==> src/rtl/spi_controller.sv <==
// SPI initiator, mode 0, MSB first, write-only 16-bit frames:
//   frame = {1'b1 (write), addr[6:0], data[7:0]}
// A one-deep command buffer lets the next command queue while a frame shifts.
//
// Parameters:
//   CLK_DIV  clk cycles per SCLK half-period (4..255; the peripheral needs
//            3-flop synchronisation margin, so smaller values are illegal)
//   CS_IDLE  minimum clk cycles nCS stays high between frames (1..255)
//
// Ports:
//   clk, rst_n           system clock, asynchronous active-low reset
//   cmd_valid/cmd_ready  command handshake, accepted on valid & ready
//   cmd_addr, cmd_data   register address and write data
//   busy                 frame loaded into shifter until end of its nCS gap
//   done                 one-cycle pulse as nCS rises at frame end
//   SCLK, COPI, nCS      SPI bus (SCLK idles low, nCS active low)
module spi_controller #(
    parameter int CLK_DIV = 4,
    parameter int CS_IDLE = 4
) (
    input  logic       clk,
    input  logic       rst_n,
    input  logic       cmd_valid,
    input  logic [6:0] cmd_addr,
    input  logic [7:0] cmd_data,
    output logic       cmd_ready,
    output logic       busy,
    output logic       done,
    output logic       SCLK,
    output logic       COPI,
    output logic       nCS
);

    typedef enum logic [2:0] {IDLE, SETUP, SHIFT, HOLD, GAP} state_t;

    localparam logic [7:0] DIV_LAST = 8'(CLK_DIV - 1);
    localparam logic [7:0] GAP_LAST = 8'(CS_IDLE);

    state_t      state, state_nxt;
    logic [7:0]  div_cnt, div_nxt;
    logic [4:0]  bit_cnt, bit_nxt;
    logic [7:0]  gap_cnt, gap_nxt;
    logic [15:0] shreg, shreg_nxt;
    logic [15:0] buf_frame;
    logic        buf_full, full_nxt;
    logic        sclk_nxt, copi_nxt, ncs_nxt, busy_nxt, done_nxt;

    logic div_end, gap_end, last_bit, accept, load;

    assign div_end  = (div_cnt == DIV_LAST);
    // GAP runs CS_IDLE+1 cycles: CS_IDLE of idle time plus the cycle that
    // decides between restarting and returning to IDLE.
    assign gap_end  = (gap_cnt == GAP_LAST);
    // bit_cnt indexes the bit currently on COPI; 15 means the last high phase.
    assign last_bit = (bit_cnt == 5'd15);
    assign accept   = cmd_valid & cmd_ready;
    assign load     = buf_full & ((state == IDLE) | ((state == GAP) & gap_end));

    // State register
    always_ff @(posedge clk or negedge rst_n) begin
        if (!rst_n) state <= IDLE;
        else        state <= state_nxt;
    end

    // Next-state logic
    always_comb begin
        state_nxt = state;
        case (state)
            IDLE:    if (buf_full) state_nxt = SETUP;
            SETUP:   if (div_end) state_nxt = SHIFT;
            SHIFT:   if (div_end && SCLK && last_bit) state_nxt = HOLD;
            HOLD:    if (div_end) state_nxt = GAP;
            GAP:     if (gap_end) state_nxt = buf_full ? SETUP : IDLE;
            default: state_nxt = IDLE;
        endcase
    end

    // Output / datapath next values (all outputs are registered below)
    always_comb begin
        div_nxt   = div_cnt;
        bit_nxt   = bit_cnt;
        gap_nxt   = gap_cnt;
        shreg_nxt = shreg;
        sclk_nxt  = SCLK;
        copi_nxt  = COPI;
        ncs_nxt   = nCS;
        busy_nxt  = busy;
        done_nxt  = 1'b0;
        case (state)
            SETUP: begin
                div_nxt = div_end ? 8'd0 : div_cnt + 8'd1;
                if (div_end) sclk_nxt = 1'b1;
            end
            SHIFT: begin
                div_nxt = div_end ? 8'd0 : div_cnt + 8'd1;
                if (div_end) begin
                    sclk_nxt = ~SCLK;
                    // Falling edge: present the next bit together with SCLK low
                    if (SCLK) begin
                        if (last_bit) begin
                            copi_nxt = 1'b0;
                        end else begin
                            copi_nxt  = shreg[14];
                            shreg_nxt = shreg << 1;
                            bit_nxt   = bit_cnt + 5'd1;
                        end
                    end
                end
            end
            HOLD: begin
                div_nxt = div_end ? 8'd0 : div_cnt + 8'd1;
                if (div_end) begin
                    ncs_nxt  = 1'b1;
                    done_nxt = 1'b1;
                    gap_nxt  = 8'd0;
                end
            end
            GAP: begin
                gap_nxt = gap_end ? 8'd0 : gap_cnt + 8'd1;
                if (gap_end && !buf_full) busy_nxt = 1'b0;
            end
            default: ;
        endcase
        // Frame start, from IDLE or directly out of GAP
        if (load) begin
            shreg_nxt = buf_frame;
            ncs_nxt   = 1'b0;
            copi_nxt  = buf_frame[15];
            busy_nxt  = 1'b1;
            div_nxt   = 8'd0;
            bit_nxt   = 5'd0;
        end
    end

    // Accept and load are mutually exclusive (accept needs empty, load full)
    always_comb begin
        full_nxt = buf_full;
        if (load)        full_nxt = 1'b0;
        else if (accept) full_nxt = 1'b1;
    end

    always_ff @(posedge clk or negedge rst_n) begin
        if (!rst_n) begin
            div_cnt   <= 8'd0;
            bit_cnt   <= 5'd0;
            gap_cnt   <= 8'd0;
            shreg     <= 16'd0;
            buf_frame <= 16'd0;
            buf_full  <= 1'b0;
            cmd_ready <= 1'b1;
            SCLK      <= 1'b0;
            COPI      <= 1'b0;
            nCS       <= 1'b1;
            busy      <= 1'b0;
            done      <= 1'b0;
        end else begin
            div_cnt   <= div_nxt;
            bit_cnt   <= bit_nxt;
            gap_cnt   <= gap_nxt;
            shreg     <= shreg_nxt;
            buf_full  <= full_nxt;
            cmd_ready <= ~full_nxt;
            SCLK      <= sclk_nxt;
            COPI      <= copi_nxt;
            nCS       <= ncs_nxt;
            busy      <= busy_nxt;
            done      <= done_nxt;
            if (accept) buf_frame <= {1'b1, cmd_addr, cmd_data};
        end
    end

endmodule

==> config.mk <==
export PLATFORM = asap7
export DESIGN_NAME = spi_controller
export DESIGN_NICKNAME = d
export VERILOG_FILES = /design/src/rtl/spi_controller.sv
export SDC_FILE = /design/constraint.sdc
export NUM_CORES = 1
export LEC_CHECK = 0
export ABC_AREA = 1
export BUFFER_PORTS_ARGS = -buffer_cell BUFx2_ASAP7_75t_R
export CORE_ASPECT_RATIO = 0.6
export CORE_UTILIZATION = 25
export CORNER = BC
export DETAILED_ROUTE_END_ITERATION = 8
export GPL_TIMING_DRIVEN = 1
export PLACE_DENSITY_LB_ADDON = 0.08
export SKIP_CTS_REPAIR_TIMING = 1
export SYNTH_ARGS = -nofsm -noshare
export SYNTH_HDL_FRONTEND = slang
export SYNTH_SLANG_ARGS = --single-unit
==> constraint.sdc <==
# times in ps, capacitances in fF
create_clock -name clk -period 330 [get_ports clk]
set_clock_uncertainty 15 [all_clocks]
set_input_delay 49.5 -clock clk [delete_from_list [all_inputs] [get_ports clk]]
set_output_delay 49.5 -clock clk [all_outputs]
set_load 5 [all_outputs]
==> Word level (Yosys, flattened, before mapping) <==
Cells that the tools add are included.
{ "classes": {"add_sub_neg": 3, "eq_ne": 14, "n_mux": 40, "bitwise": 6, "n_reduce_logical": 22} }
{ "op_table": {"columns": ["operator", "n"], "rows": [
  ["15-bit two-way mux", 5],
  ["8-bit two-way mux", 5],
  ["5-bit two-way mux", 5],
  ["2-bit nonzero test", 9],
  ["1-bit two-way mux", 17],
  ["8-bit by 1-bit adder with 8-bit output (second input constant)", 2],
  ["8-bit one-hot mux with 2 select lines", 1],
  ["3-bit two-way mux", 5],
  ["3-bit one-hot mux with 5 select lines", 1],
  ["2-bit inequality test (second input constant)", 6],
  ["8-bit by 2-bit equality test with 1-bit output (second input constant)", 1],
  ["8-bit by 3-bit equality test with 1-bit output (second input constant)", 1],
  ["3-bit by 2-bit equality test with 1-bit output (second input constant)", 2],
  ["2-bit AND reduction", 3],
  ["3-bit AND reduction", 2],
  ["5-bit by 1-bit adder with 5-bit output (second input constant)", 1],
  ["5-bit by 4-bit equality test with 1-bit output (second input constant)", 1],
  ["5-bit AND reduction", 1],
  ["4-bit AND reduction", 1],
  ["1-bit bitwise AND", 3],
  ["3-bit by 1-bit equality test with 1-bit output (second input constant)", 1],
  ["3-bit equality test (second input constant)", 1],
  ["1-bit logical AND", 3],
  ["3-bit logical NOT", 1],
  ["other kinds (6)", 7]
]} }
{ "word_totals": {"ff_bits": 62, "inputBits": 18, "output_inout_bits": 6, "wordCells": 98} }

==> Logic depth before layout (Yosys ltp) <==
Gate-level depths: netlist of the first run.
{ "depth": {"ltp_word": 6, "ltp_mapped": 10, "ltp_nobuf": 9} }

==> Least setup slack after synthesis of the first run <==
Ideal clock, no wire load.
{ "synth_timing": {"path_type": "register to register", "from": "register gap_cnt[0]", "to": "register shreg[5]", "setup_time_ps": 15.3, "arrival_time_ps": 179.9, "required_ps": 299.7, "slack_ps": 119.8, "path_stages_with_launch": 10, "n_path_buf": 2, "period_less_slack_ps": 210.2, "cell_sequence": "DFFASRHQNx1 -> NAND2x2 -> NOR2x1 -> AOI21x1 -> NOR2x2 -> BUFx6f -> BUFx12f -> NOR2x1 -> NOR2x1 -> OAI21x1"} }
{ "synth_via": {"elab_chain_len": 6, "word_cells_on_any_way": 10, "cone_classes": "eq/ne: 2; mux: 1; bitwise: 3; reduce/logical: 4"} }
{ "synth_rtl": {"columns": ["item", "line", "rtl"], "rows": [
  ["start: declaration", "42", "logic [7:0] gap_cnt, gap_nxt;"],
  ["start signal: assignment", "159", "gap_cnt <= gap_nxt;"],
  ["8-bit by 3-bit equality test with 1-bit output *", "53", "assign gap_end = (gap_cnt == GAP_LAST);"],
  ["1-bit bitwise AND *", "57", "assign load = buf_full & ((state == IDLE) | ((state == GAP) & gap_end));"],
  ["1-bit bitwise OR *", "57", null],
  ["1-bit bitwise AND *", "57", null],
  ["2-bit by 1-bit inequality test with 1-bit output (no line) / 2-bit nonzero test (equally long branches)", null, null],
  ["4-bit AND reduction (no line)", null, null],
  ["end signal: assignment", "160", "shreg <= shreg_nxt;"],
  ["end: declaration", "43", "logic [15:0] shreg, shreg_nxt;"]
]} }
Mark *: on every way between the ends. The rest lies on a longest branch, timed or not.
A chain may end at the register's enable or synchronous reset.

==> Worst setup path after layout of the first run <==
{ "layout_timing": {"from": "register div_cnt[5]", "to": "register shreg[7]"} }
{ "layout_via": {"elab_chain_len": 3} }
{ "layout_rtl": {"columns": ["item", "line", "rtl"], "rows": [
  ["start: declaration", "40", "logic [7:0] div_cnt, div_nxt;"],
  ["start signal: assignment", "157", "div_cnt <= div_nxt;"],
  ["8-bit by 2-bit equality test with 1-bit output", "50", "assign div_end = (div_cnt == DIV_LAST);"],
  ["2-bit nonzero test (no line)", null, null],
  ["4-bit AND reduction (no line)", null, null]
]} }
No other way between the ends.

==> flow_summary.toml, run 1 <==
[outcome]
status = "complete, no violations"

[logic_synthesis]
synth_seq_cells = 62
syn_avg_cell_area_um2 = 0.1437
synth_cell_type_count = 31
dominantRegCellSynth = "DFFASRHQNx1"
synthTopCellsByArea = "DFFASRHQNx1 44%, NOR2x1 8.3%, NAND3x1 6.4%, NAND2x1 5.8%, AO21x1 5.0%"
synth_area_um2 = 52.90
synth-warning-count = 1
yosysTopAreaCell = "DFFASRHQNx1"
syn_inst = 368
synth.top_cell.area_share_pct = 44.43
yosysSeqAreaShare_pct = 44.43
synthArstFlopShare_pct = 100.0

[global_route]
grt.total_usage_pct = 4.673
grt_pass1_wl_mm = 1.568
grt.overflow.total = 0
grt_max_degree = 33
grt_pass1_vias = 2991

[cts]
clockBufferDepth = 2
cts-root-buf = "BUFx4"
cts_buffers = 9
htree_levels = 3
path_clk_slew_ps = 15
cts_sinks = 62
tritoncts = "done"
clk_latency_ps = 47

[power_and_ir_drop]
p_leak_nw = 30.74
p_int_uw = 386.7
seqPwrFrac_pct = 46.0
ir_worst_vdd_mv = 2.370
power_switching_share_pct = 28.61
p_sw_uw = 155.0
p_clk_share_pct = 41.3
p_comb_share_pct = 12.7
p_per_area_nw_per_um2 = 8893

[routing]
drc = 0
via_count = 3183
antenna_left = 0
wl_m4_um = 48
vias_per_cell = 5.777
wirelength_um = 978
wl_m2_um = 512
drt_iter0_markers = 30
m3_length_um = 390
wire_per_inst_um = 1.775
maxUsedRoutingLayer = "M5"
dr.pass1.iters = 3

[timing]
finalSetupViolCount = 0
period_share_pct = 76.45
hold_violations = 0
max_freq_mhz = 3964
worst_slack_ps = 77.71
rsz0062_at_grt = "false"
tightest_slew_ps = 125.0
finalMaxSlewViolations = 0
setup_tns_ps = 0
slew_headroom_pct = 60.94
fin_crit_ps = 252.3

[floorplan]
rows = 41
io_pins = 24
core_um2 = 207.4
die-area_um2 = 275.7
die_w_um = 20.78
die_h_um = 13.27
start_util_pct = 25.50

[placed_design]
hpwl_um = 709.9
postPlaceCellArea_um2 = 58.54
place.gp.congestion = 0.5240
portBuffers = 23
post-place-ws_ps = 79.23

[cells_and_area]
drive_above_1_share_pct = 21.75
nets = 483
num_antenna_cells = 0
fin_area_um2 = 60.92
syn_to_final_growth_pct = 15.16
layout_common_cells = "62 x DFFASRHQNx1, 62 x TIEHIx1, 55 x INVx1"

[critical_path]
startpoint_type = "flip-flop"
reg2reg_slack_ps = 78
critPathArrivalTime_ps = 271
required_ps = 348
worstPathCellList = "NAND2x2, NOR2x2, NAND2x2, NOR2x2, NAND2x2, BUFx3, NAND3x1, NAND2x1"
crit_type = "flip-flop to flip-flop"
cpPeakStageDelay_ps = 66
cp_max_fo = 17
cp_slowest_cell = "DFFASRHQNx1"
worst_path_most_repeated_cell = "NAND2x2"
crit_path_end_kind = "flip-flop"

[worst_hold_path]
min_path_type = "primary input to async pin"

[job]
cap_violations = 0
-- area by class of cell --
type | instances | area, µm²
fillers | 964 | 146.5
multi-input cells | 233 | 25.03
flip-flops and latches | 62 | 23.50
repair buffers | 37 | 2.829
inverters | 60 | 2.726
tie cells | 62 | 2.712
well taps | 82 | 2.391
clock buffers | 15 | 1.720
-- state kept, by name, indices dropped and copies added (netlist names) --
register / count
buf_frame: 16
shreg: 15
div_cnt: 8
gap_cnt: 8
bit_cnt: 5
state: 3
COPI: 1
SCLK: 1
buf_full: 1
busy: 1
cmd_ready: 1
done: 1
nCS: 1
-- critical path, delay by kind of cell, from the launching register on --
family        cells  cell delay, ps
flops             1              66
simple gates      7             115
buf+inv           1              35
-- logic make-up (layout without fill, tap and decap cells) --
| logic type | count (synthesis) | after routing | share of synthesized area, % |
|---|---|---|---|
| flops | 62 | 62 | 44.43 |
| other cells | 1 | 62 | 0.08269 |
| buf+inv | 72 | 112 | 8.159 |
| compound gates | 71 | 71 | 14.06 |
| simple gates | 156 | 156 | 31.45 |
| xor+xnor | 6 | 6 | 1.819 |
-- path summary, 6_finish.rpt --
| path | start | endpoint | cells past startpoint |
|---|---|---|---|
| hold / removal | rst_n | div_cnt[7]$_DFFE_PN0P_ | 1 |
| min in group clk | cmd_data[2] | buf_frame[2]$_DFFE_PN0P_ | 3 |
| hold reg to reg | buf_frame[15]$_DFFE_PN0P_ | buf_frame[15]$_DFFE_PN0P_ | 1 |
| setup / recovery | div_cnt[5]$_DFFE_PN0P_ | shreg[7]$_DFFE_PN0P_ | 8 |
| setup reg to reg | div_cnt[5]$_DFFE_PN0P_ | shreg[7]$_DFFE_PN0P_ | 8 |
| max in group asynchronous | rst_n | buf_frame[5]$_DFFE_PN0P_ | 2 |
-- metrics by stage --
step	instances	power [mW]	util, %	hold slack [ps]
after detailed placement	527	0.3211	28.22	23.84
after global routing	551	0.5626	29.37	4.506
after floorplan	429	0.3034	-	8.708
final	551	0.5417	29.37	2.144
after CTS	542	0.5458	29.05	-3.862
after global placement	527	0.3204	28.22	23.89
-- layer usage --
metal,track usage (%),up-vias
M3,7.391,81
M1,-,1285
M7,0,-
M4,2.064,22
M2,12.28,1795
M6,0,0
M5,1.492,0
-- cell usage after synthesis, types with 4 or more instances --
cell type / n
OA21x2: 9
NOR2x2: 11
AOI21x1: 7
AND2x2: 6
DFFASRHQNx1: 62
AO21x1: 30
BUFx6f: 6
NAND2x1: 35
OAI21x1: 21
NAND3x1: 21
NAND2x2: 8
AND3x1: 17
NOR2x1: 50
XOR2x2: 4
INVx1: 55
-- power by group through the flow --
stage	Clock (mW)	Sequential (mW)	Combinational, mW
after global placement	0	0.255	0.0654
final	0.224	0.249	0.0688
after CTS	0.230	0.250	0.0665
after floorplan	0	0.252	0.0510
after detailed placement	0	0.255	0.0664
after global routing	0.238	0.251	0.0736
(Power assumes the default switching activity.)
==> inputs of run 2 (changes only) <==
Clock period 330 ps to 225 ps, I/O delays scaled along.
==> run 2 against run 1 <==
Effect of this change:
- via count up 6.7%
- global-route usage up 0.098 points
- maximum frequency up 17%
- combinational power up 70%
- die area unchanged
- non-clock buffer count up 46
- sequential share of layout area down 2.3 points
- critical path type unchanged
- worst hold slack better by 2.0 ps
- cell area up 6.4%
- sequential power up 46%
- routed wire length up 5.0%
==> flow_summary.toml, run 2 (synthesis results as in run 1) <==
[power_and_ir_drop]
seqPwrFrac_pct = 45.4
p_sw_uw = 263.6
p_leak_nw = 35.39
p_per_area_nw_per_um2 = 12380
power_switching_share_pct = 32.86
power_uw = 802.4
p_int_uw = 538.7
p_clk_share_pct = 40.0
ir_worst_vdd_mv = 3.157
p_comb_share_pct = 14.6

[cells_and_area]
fin_area_um2 = 64.81
final_util_pct = 31.24
syn_to_final_growth_pct = 22.52
regMostFlops = "buf_frame"
drive_above_1_share_pct = 28.88
layout_common_cells = "62 x DFFASRHQNx1, 62 x TIEHIx1, 58 x BUFx2"
instances_no_fill = 598
top_regs = "buf_frame: 16 flops, shreg: 15 flops"
largest_register_ffs = 16
nets = 529
num_antenna_cells = 0

[critical_path]
reg2reg_slack_ps = 10
critPathArrivalTime_ps = 234
cp_max_fo = 12
startpoint_type = "flip-flop"
required_ps = 244
crit_path_end_kind = "flip-flop"
crit_type = "flip-flop to flip-flop"

[global_route]
grt.total_usage_pct = 4.771
grt.overflow.total = 0
grt_pass1_wl_mm = 1.609
grt_max_degree = 30
grt_pass1_vias = 3134

[timing]
max_freq_mhz = 4644
slew_headroom_pct = 66.18
rsz0062_at_grt = "false"
whs_ps = 4.099
worst_slack_ps = 9.678
tightest_slew_ps = 108.2
setup_tns_ps = 0
fin_crit_ps = 215.3
period_share_pct = 95.70
finalMaxSlewViolations = 0
hold_violations = 0
finalSetupViolCount = 0

[routing]
maxUsedRoutingLayer = "M5"
wire_per_inst_um = 1.717
antenna_left = 0
vias_per_cell = 5.681
drc = 0
dr.pass1.iters = 4
drt_iter0_markers = 29
m3_length_um = 422
via_count = 3397
wl_m4_um = 50
wirelength_mm = 1.027
wl_m2_um = 528

[floorplan]
core_um2 = 207.4
die_h_um = 13.27
io_pins = 24
die-area_um2 = 275.7
die_w_um = 20.78
rows = 41
start_util_pct = 25.50

[placed_design]
portBuffers = 23
hpwl_um = 756.9
post-place-ws_ps = 13.16
place.gp.congestion = 0.5348
postPlaceCellArea_um2 = 60.49
numPlacedInstances = 546

[cts]
cts-root-buf = "BUFx4"
cts_buffers = 9
tritoncts = "done"
htree_levels = 3
path_clk_slew_ps = 19
clk_latency_ps = 48
clockBufferDepth = 2
cts_sinks = 62

[outcome]
status = "complete, no violations"

[job]
cap_violations = 0

[worst_hold_path]
min_path_type = "primary input to flip-flop"
run 2: layout make-up:
class	count	area [µm²]
Sequential cell	62	23.50
Tie cell	62	2.712
Multi-Input combinational cell	233	25.03
Inverter	60	2.726
Fill cell	1017	142.6
Clock inverter	6	0.5249
Clock buffer	10	1.152
Timing Repair Buffer	83	6.765
Tap cell	82	2.391
run 2: critical path, stage by stage, from the launching register on:
cell,delay (ps)
DFFASRHQNx1,50
NAND2x1,15
NOR2x1,15
AOI21x1,19
NOR2x2,15
INVx3,18
BUFx6f,22
OAI21x1,13
OAI21x1,9
run 2: routing by layer:
layer  track usage, %  vias to the layer above
M7                  0                        -
M6                  0                        0
M5              1.626                        0
M4              1.922                       23
M3              7.711                       77
M2              12.42                     1919
M1                  -                     1378
run 2: final timing paths:
kind / from / depth (start not counted) / endpoint
worst max-delay path: gap_cnt[4]$_DFFE_PN0P_ / 8 / div_cnt[7]$_DFFE_PN0P_
worst min-delay path: cmd_addr[0] / 4 / buf_frame[8]$_DFFE_PN0P_
worst max register to register: gap_cnt[4]$_DFFE_PN0P_ / 8 / div_cnt[7]$_DFFE_PN0P_
worst min register to register: busy$_DFFE_PN0P_ / 1 / busy$_DFFE_PN0P_
max in group asynchronous: rst_n / 4 / bit_cnt[0]$_DFFE_PN0P_
min in group asynchronous: rst_n / 3 / div_cnt[2]$_DFFE_PN0P_
run 2: power groups by stage:
stage | Clock (mW) | Sequential (mW) | Combinational (mW)
finish | 0.321 | 0.364 | 0.117
CTS | 0.331 | 0.365 | 0.101
global placement | 0 | 0.374 | 0.0993
floorplan | 0 | 0.370 | 0.0748
detailed placement | 0 | 0.373 | 0.100
global route | 0.345 | 0.367 | 0.123
==> inputs of run 3 (changes only) <==
Settings changed: CORE_UTILIZATION 25 to 30, MAX_ROUTING_LAYER from default to M5.
==> run 3 against run 2 <==
Effect of this change:
- cell count is 1.3% lower
- cell area fell by 0.16%
- maximum frequency is 0.98% lower
- sequential power barely moved
- critical endpoint is now div_cnt[2]$_DFFE_PN0P_
- first-iteration DRC count up 34%
- critical path type unchanged
==> flow_summary.toml, run 3 (synthesis results as in run 1) <==
[outcome]
status = "complete, no violations"

[placed_design]
portBuffers = 23
place.gp.congestion = 0.5353
hpwl_um = 722.7

[cells_and_area]
top_regs = "buf_frame: 16 flops, shreg: 15 flops"
syn_to_final_growth_pct = 22.33
num_antenna_cells = 0
layout_common_cells = "62 x DFFASRHQNx1, 62 x TIEHIx1, 57 x BUFx2"
largest_register_ffs = 16
final_util_pct = 37.96
nets = 529
regMostFlops = "buf_frame"
fillers = 895
drive_above_1_share_pct = 28.88

[timing]
finalMaxSlewViolations = 0
slew_headroom_pct = 83.27
hold_violations = 0
rsz0062_at_grt = "false"
whs_ps = 4.275
fin_crit_ps = 217.5
finalSetupViolCount = 0
tightest_slew_ps = 53.54
setup_tns_ps = 0
max_freq_mhz = 4599
period_share_pct = 96.65

[floorplan]
core_um2 = 170.5
start_util_pct = 31.03
die-area_um2 = 235.2
rows = 37
io_pins = 24
die_w_um = 19.14
die_h_um = 12.29

[critical_path]
critPathArrivalTime_ps = 236
crit_path_end_kind = "flip-flop"
reg2reg_slack_ps = 8
worstPathCellList = "NAND2x2, NOR2x1, AOI21x1, NOR2x2, BUFx10, NOR2x1, AO22x1"
required_ps = 244
startpoint_type = "flip-flop"
cp_max_fo = 19
reg2reg_from = "gap_cnt[1]$_DFFE_PN0P_"
critical-path-top-delay-family = "simple AND/OR/NAND/NOR gates"
crit_type = "flip-flop to flip-flop"
path_buf_inv = 1
worstRegToRegCells = 7
worst_path_most_repeated_cell = "NOR2x1"
cpPeakStageDelay_ps = 54
cp_slowest_cell = "DFFASRHQNx1"
timing.rr.end = "div_cnt[2]$_DFFE_PN0P_"

[power_and_ir_drop]
p_clk_share_pct = 41.9
p_per_area_nw_per_um2 = 12650
p_int_uw = 568.4
p_leak_nw = 35.46
p_sw_uw = 250.0
ir_worst_vdd_mv = 3.592
power_uw = 818.5
power_switching_share_pct = 30.55
p_comb_share_pct = 13.6
seqPwrFrac_pct = 44.5

[routing]
wl_m2_um = 521
wirelength_um = 991
wl_m4_um = 40
wire_per_inst_um = 1.680
dr.pass1.iters = 5
antenna_left = 0
drt_iter0_markers = 39
via_count = 3401
m3_length_um = 411
vias_per_cell = 5.764
drc = 0

[worst_hold_path]
hold_end = "buf_frame[5]$_DFFE_PN0P_"
worstHoldStart = "cmd_data[5]"
hold-path-cell-count = 4
min_path_type = "primary input to flip-flop"

[cts]
cts_buffers = 9
clockBufferDepth = 2
cts-root-buf = "BUFx4"
clk_latency_ps = 48
tritoncts = "done"
path_clk_slew_ps = 19
cts_sinks = 62
htree_levels = 3

[job]
cap_violations = 0

[global_route]
grt.total_usage_pct = 7.051
grt_max_degree = 21
grt_pass1_vias = 2995
grt_pass1_wl_mm = 1.577
grt.overflow.total = 0
-- run 3: changes by cell type in the layout (fill, tap and decap cells not counted) --
cell / change
BUFx8: +2
BUFx3: +3
INVx4: -2
BUFx6f: -3
BUFx10: +1
BUFx2: -1
-- run 3: worst max path at each step --
stage,start,endpoint,slack (ps),cells after the start
CTS,gap_cnt[1]$_DFFE_PN0P_,div_cnt[7]$_DFFE_PN0P_,5,8
floorplan,gap_cnt[0]$_DFFE_PN0P_,shreg[5]$_DFFE_PN0P_,15,9
global placement,gap_cnt[6]$_DFFE_PN0P_,div_cnt[7]$_DFFE_PN0P_,10,8
detailed placement,gap_cnt[1]$_DFFE_PN0P_,div_cnt[7]$_DFFE_PN0P_,8,8
global route,state[0]$_DFFE_PN0P_,shreg[8]$_DFFE_PN0P_,0.6,8
finish,gap_cnt[1]$_DFFE_PN0P_,div_cnt[2]$_DFFE_PN0P_,8,7
-- run 3: final cells by class --
cell class                 instances  area [µm²]  share of cell area (%)
clock buffer                      12       1.502                   2.321
timing repair buffer              83       6.721                   10.39
multi-input combinational        233       25.03                   38.69
tap                               74       2.158                   3.335
inverter                          60       2.741                   4.236
sequential                        62       23.50                   36.32
tie                               62       2.712                   4.191
clock inverter                     4      0.3353                  0.5183
-- run 3: worst register-to-register path, stage delays in order (launching register included) --
cell and delay [ps]:
DFFASRHQNx1 54, NAND2x2 14, NOR2x1 15, AOI21x1 19
NOR2x2 16, BUFx10 26, NOR2x1 27, AO22x1 18
-- run 3: per-stage QoR --
stage          setup slack [ps]  instance area, µm²  std cells
6_report                  7.545               64.71        590
3_5_place_dp              8.136               59.97        536
3_3_place_gp              10.23               59.97        536
2_1_floorplan             14.83               55.56        429
5_1_grt                  0.6282               64.71        590
4_1_cts                   4.689               61.80        552
-- run 3: layer usage --
metal  part of all wire (%)  vias up  track usage (%)
M1                        -     1378                -
M2                       53     1920            14.82
M3                       41       82            8.778
M4                      4.0       21            1.903
M5                      1.8        0            1.215
M6                        0        0                -
M7                        0        -                -
-- run 3: power by group through the flow --
stage / clock network (mW) / registers, mW / logic (mW)
2_1_floorplan: 0 / 0.370 / 0.0748
3_3_place_gp: 0 / 0.374 / 0.0985
3_5_place_dp: 0 / 0.373 / 0.0989
4_1_cts: 0.350 / 0.365 / 0.0995
5_1_grt: 0.364 / 0.367 / 0.118
6_report: 0.343 / 0.364 / 0.111
